$ cat config.mk
export PLATFORM = asap7
export DESIGN_NAME = ub_read_streamer
export DESIGN_NICKNAME = d
export VERILOG_FILES = /design/src/rtl/ub_read_streamer.sv
export SDC_FILE = /design/constraint.sdc
export NUM_CORES = 1
export LEC_CHECK = 0
export ABC_AREA = 0
export BUFFER_PORTS_ARGS = -buffer_cell BUFx4_ASAP7_75t_R
export CAP_MARGIN = 20
export CORE_MARGIN = 2
export CORE_UTILIZATION = 50
export CORNER = TC
export DETAILED_ROUTE_END_ITERATION = 10
export PLACE_DENSITY = 0.73
export RECOVER_POWER = 25
export SYNTH_ARGS = -nofsm -noshare
export SYNTH_HDL_FRONTEND = slang
export SYNTH_SLANG_ARGS = --single-unit
export TNS_END_PERCENT = 1
$ cat constraint.sdc
# times in ps, capacitances in fF
create_clock -name clk -period 530 [get_ports clk]
set_clock_uncertainty 10 [all_clocks]
set_input_delay 106 -clock clk [delete_from_list [all_inputs] [get_ports clk]]
set_output_delay 106 -clock clk [all_outputs]
set_load 5 [all_outputs]
$ cat src/rtl/ub_read_streamer.sv
// -----------------------------------------------------------------------------
// ub_read_streamer
//
// Read-side initiator for the single-port unified buffer. A start command
// latches a base address and a word count, the block issues sequential reads
// to the buffer and forwards the returned words, in order, on a valid/ready
// stream toward the array feeder. A 2-entry skid FIFO absorbs the buffer's
// one-cycle registered read latency so backpressure never drops or repeats a
// word.
//
// Ports:
//   clk              system clock, rising edge
//   rst_n            asynchronous active-low reset
//   start            command strobe, only honoured in IDLE
//   base_addr        first word address, captured with start
//   length           word count, captured with start (clamped to 2^ADDRESSSIZE)
//   busy             high while a non-empty command is being executed
//   done             one-cycle completion pulse
//   ub_write_enable  buffer write enable, constant 0
//   ub_address       registered buffer address
//   ub_data_out      buffer read data (valid the cycle after an address is read)
//   m_valid          stream word valid
//   m_ready          downstream ready
//   m_data           stream word
//   m_last           marks the final word of a command
//
// Stream handshake: a beat transfers on a rising clk edge where m_valid and
// m_ready are both high. Once m_valid is raised, it and m_data/m_last stay
// unchanged until that transfer happens; m_valid never depends on m_ready.
// -----------------------------------------------------------------------------
module ub_read_streamer #(
    parameter int ADDRESSSIZE = 10,
    parameter int WORDSIZE    = 64,
    parameter int LENSIZE     = ADDRESSSIZE + 1
) (
    input  logic                   clk,
    input  logic                   rst_n,
    input  logic                   start,
    input  logic [ADDRESSSIZE-1:0] base_addr,
    input  logic [LENSIZE-1:0]     length,
    output logic                   busy,
    output logic                   done,
    output logic                   ub_write_enable,
    output logic [ADDRESSSIZE-1:0] ub_address,
    input  logic [WORDSIZE-1:0]    ub_data_out,
    output logic                   m_valid,
    input  logic                   m_ready,
    output logic [WORDSIZE-1:0]    m_data,
    output logic                   m_last
);

    // Largest word count a single command may request: the whole buffer.
    localparam logic [LENSIZE-1:0] MAX_LEN = LENSIZE'(1) << ADDRESSSIZE;

    typedef enum logic [1:0] {
        S_IDLE  = 2'd0,
        S_READ  = 2'd1,
        S_DRAIN = 2'd2,
        S_DONE  = 2'd3
    } state_t;

    state_t state;
    state_t state_next;

    // Command registers
    logic [LENSIZE-1:0] len_q;      // clamped word count of the running command
    logic [LENSIZE-1:0] issued;     // reads issued so far

    // Read pipeline: the buffer samples ub_address at the issuing edge and its
    // data is pushed into the FIFO at the following edge.
    logic inflight;
    logic inflight_last;

    // 2-entry skid FIFO
    logic [WORDSIZE-1:0] fifo_data [2];
    logic [1:0]          fifo_last;
    logic                wr_ptr;
    logic                rd_ptr;
    logic [1:0]          fifo_count;

    logic               push;
    logic               pop;
    logic               start_go;
    logic               issue;
    logic [2:0]         occupancy;
    logic [LENSIZE-1:0] length_clamped;

    assign ub_write_enable = 1'b0;

    assign m_valid = (fifo_count != 2'd0);
    assign m_data  = fifo_data[rd_ptr];
    assign m_last  = fifo_last[rd_ptr];

    assign pop  = m_valid & m_ready;
    assign push = inflight;

    assign start_go       = (state == S_IDLE) && start;
    assign length_clamped = (length > MAX_LEN) ? MAX_LEN : length;

    // Words that will occupy the FIFO once everything already in flight has
    // landed, after this cycle's pop. Issuing only while this is below 2
    // guarantees the new word has a slot even if the consumer stalls from now
    // on, while still allowing one issue per cycle when a pop happens every
    // cycle.
    assign occupancy = {1'b0, fifo_count} + {2'b00, inflight} - {2'b00, pop};

    assign issue = (state == S_READ) && (issued < len_q) && (occupancy < 3'd2);

    assign busy = (state == S_READ) || (state == S_DRAIN);
    assign done = (state == S_DONE);

    // -------------------------------------------------------------------------
    // FSM state register
    // -------------------------------------------------------------------------
    always_ff @(posedge clk or negedge rst_n) begin
        if (!rst_n) begin
            state <= S_IDLE;
        end else begin
            state <= state_next;
        end
    end

    // -------------------------------------------------------------------------
    // FSM next-state logic
    // -------------------------------------------------------------------------
    always_comb begin
        state_next = state;
        case (state)
            S_IDLE: begin
                if (start) begin
                    // A zero-length command completes without touching the buffer.
                    state_next = (length != '0) ? S_READ : S_DONE;
                end
            end
            S_READ: begin
                if (issued == len_q) begin
                    state_next = S_DRAIN;
                end
            end
            S_DRAIN: begin
                // The final beat is leaving now and nothing else is pending.
                if (pop && m_last && (fifo_count == 2'd1) && !inflight) begin
                    state_next = S_DONE;
                end
            end
            S_DONE: begin
                state_next = S_IDLE;
            end
            default: begin
                state_next = S_IDLE;
            end
        endcase
    end

    // -------------------------------------------------------------------------
    // Command, address and read pipeline registers
    // -------------------------------------------------------------------------
    always_ff @(posedge clk or negedge rst_n) begin
        if (!rst_n) begin
            len_q         <= '0;
            issued        <= '0;
            ub_address    <= '0;
            inflight      <= 1'b0;
            inflight_last <= 1'b0;
        end else begin
            if (start_go && (length != '0)) begin
                // Present the first address now; it is read at the next edge.
                ub_address <= base_addr;
                len_q      <= length_clamped;
                issued     <= '0;
            end

            if (issue) begin
                issued <= issued + LENSIZE'(1);
                // Advance only when another word remains, so the address
                // rests on the final word once the command is fully issued.
                if ((issued + LENSIZE'(1)) < len_q) begin
                    ub_address <= ub_address + ADDRESSSIZE'(1);
                end
            end

            inflight      <= issue;
            inflight_last <= issue && (issued == (len_q - LENSIZE'(1)));
        end
    end

    // -------------------------------------------------------------------------
    // Skid FIFO
    // -------------------------------------------------------------------------
    always_ff @(posedge clk or negedge rst_n) begin
        if (!rst_n) begin
            fifo_data[0] <= '0;
            fifo_data[1] <= '0;
            fifo_last    <= '0;
            wr_ptr       <= 1'b0;
            rd_ptr       <= 1'b0;
            fifo_count   <= '0;
        end else begin
            if (push) begin
                fifo_data[wr_ptr] <= ub_data_out;
                fifo_last[wr_ptr] <= inflight_last;
                wr_ptr            <= ~wr_ptr;
            end
            if (pop) begin
                rd_ptr <= ~rd_ptr;
            end
            case ({push, pop})
                2'b10:   fifo_count <= fifo_count + 2'd1;
                2'b01:   fifo_count <= fifo_count - 2'd1;
                default: fifo_count <= fifo_count;
            endcase
        end
    end

endmodule

Word-level counts from Yosys, hierarchy flattened:

Cells that the tools add are included.

* div/mod/pow operators: 0
* shift operators: 0
* add/subtract/negate cells: 7
* magnitude comparators: 10
* reduce and logical (&&, ||, !) cells: 18
* multiplexer cells: 23
* bitwise gates (word level): 5
* multipliers: 0
* equality and inequality tests: 11

Operators with widths (number)
* 2-to-1 mux 64 bit: 4
* bitwise mux 128 bit: 1
* demux 64 bit (select 1 bit): 1
* 2-to-1 mux 11 bit: 3
* 2-to-1 mux 10 bit: 3
* == test 11 bit: 2
* < comparator 11 bit: 2
* adder 11 x 1 -> 11 bit (second input constant): 1
* greater-than comparator 11 bit (second input constant): 1
* nonzero test 11 bit: 1
* subtractor 11 x 1 -> 11 bit (second input constant): 1
* adder 10 x 1 -> 10 bit (second input constant): 1
* logical AND 1 bit: 10
* 2-to-1 mux 2 bit: 4
* one-hot mux 2 bit (4 select lines): 1
* == test 2 x 1 -> 1 bit (second input constant): 3
* == test 2 bit (second input constant): 3
* nonzero test 2 bit: 3
* >= comparator 2 bit (second input constant): 2
* < comparator 1 x 2 -> 1 bit (second input constant): 2
* != test 2 x 1 -> 1 bit (second input constant): 2
* inverter 1 -> 2 bit: 2
* one-hot mux 2 bit (2 select lines): 1
* adder 2 x 1 -> 3 bit: 1
* 16 further kinds: 19

* memory bits (writable): 0
* ROM bits: 0
* latch bits: 0
* input port bits: 89
* output and inout bits: 79
* word-level logic and storage cells: 86
* register bits: 170
* memories: 0

Depth between registers and ports, before layout:

Gate-level depths: netlist (run 1).

* depth in word-level cells: 7
* gate-level depth with buffers: 11
* mapped depth without buffers: 9

Worst setup path before layout (run 1):

No wires, ideal clock.

* path kind: reg2reg
* start point: register issued[4]
* end point: register ub_address[5]
* stages on the path, launching flop included: 12
* clock period less this slack: 430.5 ps
* arrival: 401.0 ps
* setup time: 19.5 ps
* path buffers: 3
* setup slack: 99.5 ps
* required time: 500.5 ps
* cells stage by stage: DFFASRHQNx1 > BUFx6f > OR5x1 > BUFx6f > OR3x2 > OR3x1 > XOR2x2 > AO21x1 > OA31x2 > BUFx6f > AND3x1 > AO211x2

* word-level cells in the longest chain between the ends: 4
* elaborated cells between the ends (all ways): 7
* classes of those cells: 1 x add/sub; 2 x order compare; 2 x mux; 2 x reduce/logical

RTL lines
* from (decl): RTL line 67 `logic [LENSIZE-1:0] issued;`
* from (signal assigned): RTL line 174 `issued <= issued + LENSIZE'(1);`
* adder 11 x 1 -> 11 bit or < comparator 11 bit (tied branches): RTL line 177, 107
* < comparator 11 bit or logical AND 1 bit (tied branches): RTL line 177, 107
* 2-to-1 mux 10 bit or logical AND 1 bit (tied branches): RTL line 177, 107
* 2-to-1 mux 10 bit (*): RTL line 173 `if (issue) begin`
* to (signal assigned): RTL line 168 `ub_address <= base_addr;`
* to (signal assigned): RTL line 178 `ub_address <= ub_address + ADDRESSSIZE'(1);`
* to (decl): RTL line 44 `output logic [ADDRESSSIZE-1:0] ub_address,`

Mark *: on every way between the ends. The rest lies on a longest branch, timed or not.
A chain may end at the register's enable or synchronous reset.

Final worst setup path (run 1):

* start point: register rd_ptr
* end point: output port m_data[56]

* word-level cells in the longest chain between the ends: 4

RTL lines
* from (decl): RTL line 78 `logic rd_ptr;`
* from (signal assigned): RTL line 205 `rd_ptr <= ~rd_ptr;`
* inverter 1 -> 2 bit (implied by the code): RTL line 91 `assign m_data = fifo_data[rd_ptr];`
* 2-to-1 mux 64 bit (implied by the code) (3 in series): RTL line 91
* to (decl): RTL line 48 `output logic [WORDSIZE-1:0] m_data,`

No other way between the ends. The select of a mux whose other input is x is not followed.

==> results of run 1 <==
-- power groups by stage --
stage	Combinational [W]	Clock [W]	Sequential [W]
floorplan	0.00115	0	0.000732
global placement	0.00143	0	0.000755
detailed placement	0.00144	0	0.000757
CTS	0.00144	0.000343	0.000749
global route	0.00150	0.000355	0.000761
finish	0.00144	0.000339	0.000749
-- synthesized netlist by cell type (2+ instances only) --
cell           n
AO211x2        5
AND3x1        30
OR2x2          7
OA211x2       13
BUFx6f         4
AO21x1       155
AO32x1         8
NAND2x1       84
INVx1        113
DFFASRHQNx1  170
OAI22x1        2
AO22x1         5
MAJx2          3
OR4x1          9
AOI211x1       2
NAND3x1        4
OR3x1         17
OR5x1          2
OA21x2        79
AND4x2         2
AND2x2         8
AO221x1        3
XOR2x2         7
BUFx3          2
OAI21x1        6
BUFx2         53
AND4x1         5
XNOR2x2       17
AOI21x1        3
NOR2x1       140
-- critical path, cell delays in order, from the launching register on --
cell	delay [ps]
DFFASRHQNx1	66
BUFx6f	48
NAND2x1	50
OA21x2	29
BUFx4	30
-- per-stage QoR --
stage          utilization, %  hold WS [ps]  total power, W  instances  setup WS (ps)
2_1_floorplan               -          46.9         0.00188       1137           99.5
3_3_place_gp             60.1          48.9         0.00219       1376           69.3
3_5_place_dp             60.1          49.4         0.00220       1376           65.1
4_1_cts                  62.7          31.2         0.00254       1408           61.0
5_1_grt                  62.6          30.0         0.00262       1408           14.8
6_report                 62.6          36.2         0.00253       1408           31.5
-- layout by cell type (no fill, tap or decap), types with 6 or more instances in the layout --
cell,n
NOR2x1,140
AND3x1,30
AO21x1,155
XNOR2x2,17
BUFx4,166
OR3x1,17
TIEHIx1,170
AO32x1,8
NAND2x1,84
OA211x2,13
INVx1,113
DFFASRHQNx1,170
BUFx3,10
OR4x1,9
OA21x2,79
OR2x2,7
OAI21x1,6
XOR2x2,7
BUFx10,17
AND2x2,8
-- metal layers --
metal	GRT usage (%)	part of all wire, %	up-vias
M1	-	-	3614
M2	19.5	39	5060
M3	14.4	45	575
M4	3.11	13	91
M5	2.06	4.0	2
M6	0	0	0
M7	0	0	-
-- cell type report --
class	count	area (um2)	share of cell area, %
flip-flops and latches	170	64.4	38.8
multi-input cells	622	60.7	36.6
repair buffers	179	18.1	10.9
tie cells	171	7.48	4.51
inverters	114	5.00	3.01
clock buffers	19	3.75	2.26
well taps	120	3.50	2.11
clock inverters	13	3.03	1.83
-- worst min path at each step --
| stage | start | to | depth (start not counted) |
|---|---|---|---|
| after global routing | ub_data_out[12] | fifo_data[12]$_DFFE_PN0P_ | 2 |
| after floorplan | fifo_last[0]$_DFFE_PN0P_ | fifo_last[0]$_DFFE_PN0P_ | 1 |
| after detailed placement | fifo_last[0]$_DFFE_PN0P_ | fifo_last[0]$_DFFE_PN0P_ | 1 |
| final | ub_data_out[12] | fifo_data[12]$_DFFE_PN0P_ | 2 |
| after global placement | fifo_last[0]$_DFFE_PN0P_ | fifo_last[0]$_DFFE_PN0P_ | 1 |
| after CTS | rst_n | fifo_data[96]$_DFFE_PN0P_ | 1 |
-- cells by family (layout without fill, tap and decap cells) --
logic type / count (synthesis) / in the layout / synth area share (%)
AO/OA/AOI/OAI: 284 / 284 / 21.1
XOR/XNOR: 24 / 24 / 2.85
adder cells (fa/ha/maj): 3 / 3 / 0.292
buffers and inverters: 174 / 325 / 7.22
flip-flops: 170 / 170 / 47.8
other: 2 / 171 / 0.0648
AND/OR/NAND/NOR: 311 / 311 / 20.7
-- registers in the layout (all words and copies together), names as in the netlist, 2 cells and up --
register / flops
fifo_data: 128
issued: 11
len_q: 11
ub_address: 10
fifo_count: 2
fifo_last: 2
state: 2
==> flow_summary.ini, run 1 <==
[outcome]
outcome = finished, violations left
violations = slew limit

[pwr]
power.internal_w = 0.00146
power_leakage_nw = 111
vdd_ir_drop_max_mv = 7.34
pwr_density_cell_mw_per_mm2 = 15200
pwr-share-comb_pct = 56.9
netSwitchingPower_w = 0.00106
swShare_pct = 42.2
seqPwrFrac_pct = 29.7
clkPwrFrac_pct = 13.4

[clock_tree]
clkTransAtPathRegs_ps = 21
cts_tree = built
ctsLongestPathBuffers = 2
cts_inserted_buffers = 17
ctsHoldBuffers = 0
cts_setup_buffers = 0
clock_latency_ps = 86
cts-htree-levels = 4
cts-root-buf = BUFx4
cts-resized-gates = 0
clock-sinks = 170

[die]
fp.dieW_um = 20.4
die_y_um = 20.4
ios = 168
initial_core_util_pct = 50.9
dieArea_um2 = 417
fp-row-count = 60
core_um2 = 265

[yosys]
yosysTopAreaCell = DFFASRHQNx1
ys_ff_latch = 170
synthFlopType = DFFASRHQNx1
synth_area_leaders = DFFASRHQNx1 (48%), AO21x1 (10%), NOR2x1 (9.1%)
synth_cell_type_count = 40
synth_cells = 968
synth.top_cell.area_share_pct = 47.8
ys_seq_area_share_pct = 47.8
synthArstFlopShare_pct = 100
syn_area_per_cell_um2 = 0.139
synth.cell_area_um2 = 135
yosys_warnings = 1

[finish]
nets = 1364
postLayoutCellArea_um2 = 166
final_layout_size_suffix_gt1_share_pct = 27.6
area_growth_syn_to_layout_pct = 23.0
fill_cells = 1394
num_antenna_cells = 0

[worst_setup_path]
crit_end = m_data[56]
reg2reg_to = ub_address[2]$_DFF_PN0_
cp_max_fo = 112
worst_setup_path_end_kind = output port
r2r_start = issued[2]$_DFFE_PN0P_
crit_type = flip-flop to output port
start_kind = flip-flop
rrSetupSlack_ps = 56
cp_data_required_time_ps = 414
cp-startpoint = rd_ptr$_DFFE_PN0P_
r2r_cells = 8
worstPathArrival_ps = 382

[global_route]
grt-ovfl-total = 0
grt_pass1_vias = 8484
grt_max_degree = 113
grt_pass1_wl_um = 4350
grt_use_total_pct = 7.91

[job]
max_cap_viol_count = 0

[route]
drc = 0
routed_wl_um = 2740
m3_length_um = 1230
wl_m4_um = 345
wl_m2_um = 1060
via_per_inst = 6.63
wl_per_cell_um = 1.95
first_pass_iters = 4
via_count = 9342
drtIter0Drc = 230
drtAntennaViolNets = 0

[timing]
rsz0062_at_grt = false
fmax_mhz = 2010
max_slew_margin_pct = -5.77
setup_viol = 0
min_period_ps = 498
tns_ps = 0
hold_viol_final = 0
fin_crit_sh_pct = 94.1
maxSlewViolCount = 79
worstMarginPinSlew_ps = 338

[worst_hold_path]
hp-class = input port to flip-flop

[place]
gp_congestion = 0.576
dp_hpwl_um = 1960
postPlaceCellArea_um2 = 159
port_buffers = 166
Note: power is estimated with default switching activity, not from simulation.
==> run 2, diff against run 1 <==
--- a/config.mk
+++ b/config.mk
@@ -9,10 +9,9 @@
 export BUFFER_PORTS_ARGS = -buffer_cell BUFx4_ASAP7_75t_R
 export CAP_MARGIN = 20
 export CORE_MARGIN = 2
-export CORE_UTILIZATION = 50
+export CORE_UTILIZATION = 30
 export CORNER = TC
 export DETAILED_ROUTE_END_ITERATION = 10
-export PLACE_DENSITY = 0.73
 export RECOVER_POWER = 25
 export SYNTH_ARGS = -nofsm -noshare
 export SYNTH_HDL_FRONTEND = slang
==> flow_summary.ini, run 2 (synthesis results as in run 1) <==
[die]
die_y_um = 25.2
fp.dieW_um = 25.2
initial_core_util_pct = 30.7
core_um2 = 439
ios = 168
fp-row-count = 77
dieArea_um2 = 635

[outcome]
outcome = finished, violations left
violations = slew limit

[global_route]
grt_max_degree = 89
grt_use_total_pct = 5.85
grt-ovfl-total = 0
grt_pass1_vias = 8490
grt_pass1_wl_um = 4730

[route]
drtIter0Drc = 171
wl_m4_um = 346
routed_wl_um = 3060
wl_per_cell_um = 2.12
m3_length_um = 1300
drc = 0
drtAntennaViolNets = 0
via_count = 9371
wl_m2_um = 1260
top_layer_used = M5
first_pass_iters = 4
via_per_inst = 6.48

[worst_setup_path]
r2r_cells = 8
reg2reg_to = ub_address[2]$_DFF_PN0_
crit_type = flip-flop to output port
slowest_stage = DFFASRHQNx1
start_kind = flip-flop
worstPathArrival_ps = 374
worst_setup_path_end_kind = output port
slowest_delay_ps = 81
path_cells = BUFx10, NAND2x1, OA21x2, BUFx4
cp_max_fo = 78
r2r_start = issued[4]$_DFFE_PN0P_
cp-startpoint = rd_ptr$_DFFE_PN0P_
crit_end = m_data[5]
cp_data_required_time_ps = 414
rrSetupSlack_ps = 58

[pwr]
seqPwrFrac_pct = 29.7
vdd_ir_drop_max_mv = 5.04
power.internal_w = 0.00147
swShare_pct = 41.7
power_leakage_nw = 112
pwr-share-comb_pct = 57.3
finalPower_w = 0.00252
pwr_density_cell_mw_per_mm2 = 15200
clkPwrFrac_pct = 13.0
netSwitchingPower_w = 0.00105

[timing]
max_slew_margin_pct = -7.46
worstMarginPinSlew_ps = 344
hold_viol_final = 0
fin_crit_sh_pct = 92.4
worst_slack_ps = 40.3
tns_ps = 0
rsz0062_at_grt = false
setup_viol = 0
maxSlewViolCount = 66
fmax_mhz = 2040
min_period_ps = 490

[finish]
largest-register = fifo_data
final_cell_mix = DFFASRHQNx1 (170), TIEHIx1 (170), BUFx4 (166)
final_layout_size_suffix_gt1_share_pct = 27.9
register_area_um2 = 64.4
area_growth_syn_to_layout_pct = 23.4
num_antenna_cells = 0
multiInputGateArea_um2 = 60.7
largest_registers = fifo_data (128), issued (11), len_q (11)
largest_reg_flops = 128
nets = 1368
fill_cells = 2189
final_util_pct = 37.9

[clock_tree]
cts-htree-levels = 4
clock_latency_ps = 90
ctsHoldBuffers = 0
ctsLongestPathBuffers = 2
cts-root-buf = BUFx4
cts_setup_buffers = 0
cts_inserted_buffers = 17
clkTransAtPathRegs_ps = 19
cts_tree = built
clock-sinks = 170
cts-resized-gates = 0

[place]
gp_congestion = 0.551
port_buffers = 166
dp_slack_ps = 64.7
dp_hpwl_um = 2220

[job]
max_cap_viol_count = 0

[worst_hold_path]
hp-class = input port to flip-flop
[run 2: changes by cell type in the layout (fill, tap and decap cells not counted)]
cell,change
INVx8,-2
INVx6,+2
BUFx10,+3
CKINVDCx6p67,-2
BUFx6f,+2
CKINVDCx8,-3
INVx5,-2
INVx3,+1
BUFx2,+2
INVx4,+2
BUFx8,+1
[run 2: worst min path at each step]
stage	startpoint	end	slack, ps	cells past startpoint
3_3_place_gp	fifo_last[0]$_DFFE_PN0P_	fifo_last[0]$_DFFE_PN0P_	50	1
2_1_floorplan	fifo_last[0]$_DFFE_PN0P_	fifo_last[0]$_DFFE_PN0P_	47	1
5_1_grt	ub_data_out[25]	fifo_data[25]$_DFFE_PN0P_	21	2
4_1_cts	rst_n	fifo_data[53]$_DFFE_PN0P_	18	1
3_5_place_dp	fifo_last[0]$_DFFE_PN0P_	fifo_last[0]$_DFFE_PN0P_	50	1
6_report	ub_data_out[24]	fifo_data[88]$_DFFE_PN0P_	33	2
[run 2: metal layers]
metal | global-route usage (%) | vias up
M3 | 9.93 | 486
M4 | 3.08 | 96
M1 | - | 3622
M2 | 13.7 | 5167
M6 | 0 | 0
M7 | 0 | -
M5 | 2.40 | 0
[run 2: power by group through the flow]
stage | Clock [W] | Sequential (W) | Combinational (W)
after CTS | 0.000337 | 0.000750 | 0.00146
after global routing | 0.000352 | 0.000761 | 0.00152
final | 0.000329 | 0.000749 | 0.00145
after detailed placement | 0 | 0.000758 | 0.00146
after floorplan | 0 | 0.000732 | 0.00115
after global placement | 0 | 0.000756 | 0.00145
[run 2: critical path, delay by kind of cell, from the launching register on]
kind | cells | cell delay (ps)
AO/OA/AOI/OAI | 1 | 28
buffers and inverters | 2 | 74
flip-flops | 1 | 81
AND/OR/NAND/NOR | 1 | 42
[run 2: final cells by class]
cell class / count / area share, %
flip-flops and latches: 170 / 38.7
multi-input cells: 622 / 36.4
repair buffers: 183 / 11.3
tie cells: 171 / 4.49
inverters: 114 / 3.00
well taps: 154 / 2.70
clock buffers: 23 / 2.57
clock inverters: 9 / 0.814
[run 2: metrics by stage]
stage | instance area, um2 | instances | hold WS (ps)
floorplan | 142 | 1137 | 46.9
global placement | 161 | 1414 | 49.7
detailed placement | 161 | 1414 | 49.8
CTS | 167 | 1446 | 17.5
global route | 166 | 1446 | 21.0
finish | 166 | 1446 | 32.9
==> run 3, diff against run 2 <==
--- a/config.mk
+++ b/config.mk
@@ -9,10 +9,12 @@
 export BUFFER_PORTS_ARGS = -buffer_cell BUFx4_ASAP7_75t_R
 export CAP_MARGIN = 20
 export CORE_MARGIN = 2
-export CORE_UTILIZATION = 30
+export CORE_UTILIZATION = 58
 export CORNER = TC
 export DETAILED_ROUTE_END_ITERATION = 10
+export PLACE_DENSITY = 0.94
 export RECOVER_POWER = 25
+export SKIP_CTS_REPAIR_TIMING = 1
 export SYNTH_ARGS = -nofsm -noshare
 export SYNTH_HDL_FRONTEND = slang
 export SYNTH_SLANG_ARGS = --single-unit
==> flow_summary.ini, run 3 (synthesis results as in run 1) <==
[timing]
max_slew_margin_pct = -5.60
maxSlewViolCount = 55
hold_viol_final = 0
min_period_ps = 479
fin_crit_sh_pct = 90.3
worst_slack_ps = 51.2
rsz0062_at_grt = false
worstMarginPinSlew_ps = 338
tns_ps = 0
fmax_mhz = 2090
setup_viol = 0

[worst_setup_path]
r2r_start = issued[0]$_DFFE_PN0P_
worst_setup_path_end_kind = flip-flop
slowest_stage = DFFASRHQNx1
critPathTopFamily = simple AND/OR/NAND/NOR gates
cp_max_fo = 23
path_cells = OR5x1, OR3x2, OR3x1, XOR2x2, AO21x1, OA31x2, NOR2x1, AO21x2
r2r_cells = 8
rrSetupSlack_ps = 51
reg2reg_to = ub_address[2]$_DFF_PN0_
cp_data_required_time_ps = 597
crit_buf_inv = 0
slowest_delay_ps = 95
crit_type = flip-flop to flip-flop
start_kind = flip-flop
worstPathArrival_ps = 546

[finish]
final_cell_mix = DFFASRHQNx1 (170), TIEHIx1 (170), BUFx4 (166)
largest_reg_flops = 128
nets = 1362
final_layout_size_suffix_gt1_share_pct = 27.5
final_util_pct = 73.2
finalNonFillerCells = 1396
largest-register = fifo_data
num_antenna_cells = 0
area_growth_syn_to_layout_pct = 22.3
largest_registers = fifo_data (128), issued (11), len_q (11)

[route]
routed_wl_um = 2810
via_count = 9587
drc = 0
via_per_inst = 6.87
wl_per_cell_um = 2.01
first_pass_iters = 4
drtAntennaViolNets = 0
drtIter0Drc = 333

[pwr]
vdd_ir_drop_max_mv = 5.55
power_leakage_nw = 110
pwr_density_cell_mw_per_mm2 = 15200

[place]
port_buffers = 166
dp_hpwl_um = 2050
dp_slack_ps = 62.1
numPlacedInstances = 1364
gp_congestion = 0.588

[clock_tree]
clock-sinks = 170
cts_inserted_buffers = 17
ctsLongestPathBuffers = 2
clkTransAtPathRegs_ps = 19
cts-root-buf = BUFx4
cts_tree = built
cts-htree-levels = 4
clock_latency_ps = 85

[global_route]
grt_pass1_vias = 8691
grt_max_degree = 129
grt-ovfl-total = 0
grt_pass1_wl_um = 4430
grt_use_total_pct = 9.08

[outcome]
violations = slew limit
outcome = finished, violations left

[die]
ios = 168
fp-row-count = 55
initial_core_util_pct = 59.9
dieArea_um2 = 371
die_y_um = 19.3
fp.dieW_um = 19.3
core_um2 = 225

[worst_hold_path]
hp-class = input port to async pin

[job]
max_cap_viol_count = 0
==> run 3: cell count changes in the layout (fill, tap and decap cells not counted), sizes merged <==
cell     before  now
CKINVDC       2    5
BUF         206  195
INV         121  123
==> run 3: layout make-up <==
class / count / area (um2)
sequential: 170 / 64.4
multi-input combinational: 622 / 60.7
fill: 1065 / 60.3
timing repair buffer: 177 / 18.1
tie: 171 / 7.48
inverter: 114 / 5.00
clock buffer: 18 / 3.44
tap: 110 / 3.21
clock inverter: 14 / 2.61
==> run 3: metrics by stage <==
stage	total power, W	hold slack (ps)	instance area [um2]
floorplan	0.00188	46.9	142
global placement	0.00218	48.9	159
detailed placement	0.00220	49.5	159
CTS	0.00252	21.9	165
global route	0.00260	31.5	165
finish	0.00251	31.5	165
==> run 3: worst max-delay path by stage <==
stage,depth (start not counted),slack (ps),startpoint,endpoint
floorplan,11,99,issued[4]$_DFFE_PN0P_,ub_address[5]$_DFF_PN0_
global placement,8,70,issued[0]$_DFFE_PN0P_,ub_address[2]$_DFF_PN0_
detailed placement,8,62,issued[0]$_DFFE_PN0P_,ub_address[2]$_DFF_PN0_
CTS,8,57,issued[0]$_DFFE_PN0P_,ub_address[2]$_DFF_PN0_
global route,8,38,issued[0]$_DFFE_PN0P_,ub_address[2]$_DFF_PN0_
finish,8,51,issued[0]$_DFFE_PN0P_,ub_address[2]$_DFF_PN0_
==> run 3: worst reg2reg max path, stage by stage (launching register included) <==
cell and delay [ps]:
DFFASRHQNx1 95, OR5x1 60, OR3x2 49, OR3x1 43
XOR2x2 39, AO21x1 17, OA31x2 62, NOR2x1 58
AO21x2 37
==> run 3: report_power, final <==
group	total (W)	internal [W]	switching (W)	leakage, nW
clock	0.000316	0.000152	0.000165	7.10
sequential	0.000755	0.000597	0.000158	28.3
combinational	0.00144	0.000694	0.000743	74.9
total	0.00251	0.00144	0.00107	110
==> run 3: metal layers <==
metal	part of all wire [%]	wire [um]	vias up	track usage (%)
M3	46	1290	726	16.9
M6	0	0	2	0
M7	0.18	5	-	0.169
M2	36	1010	5138	21.8
M1	-	-	3610	-
M5	4.0	112	2	2.39
M4	14	391	109	3.71
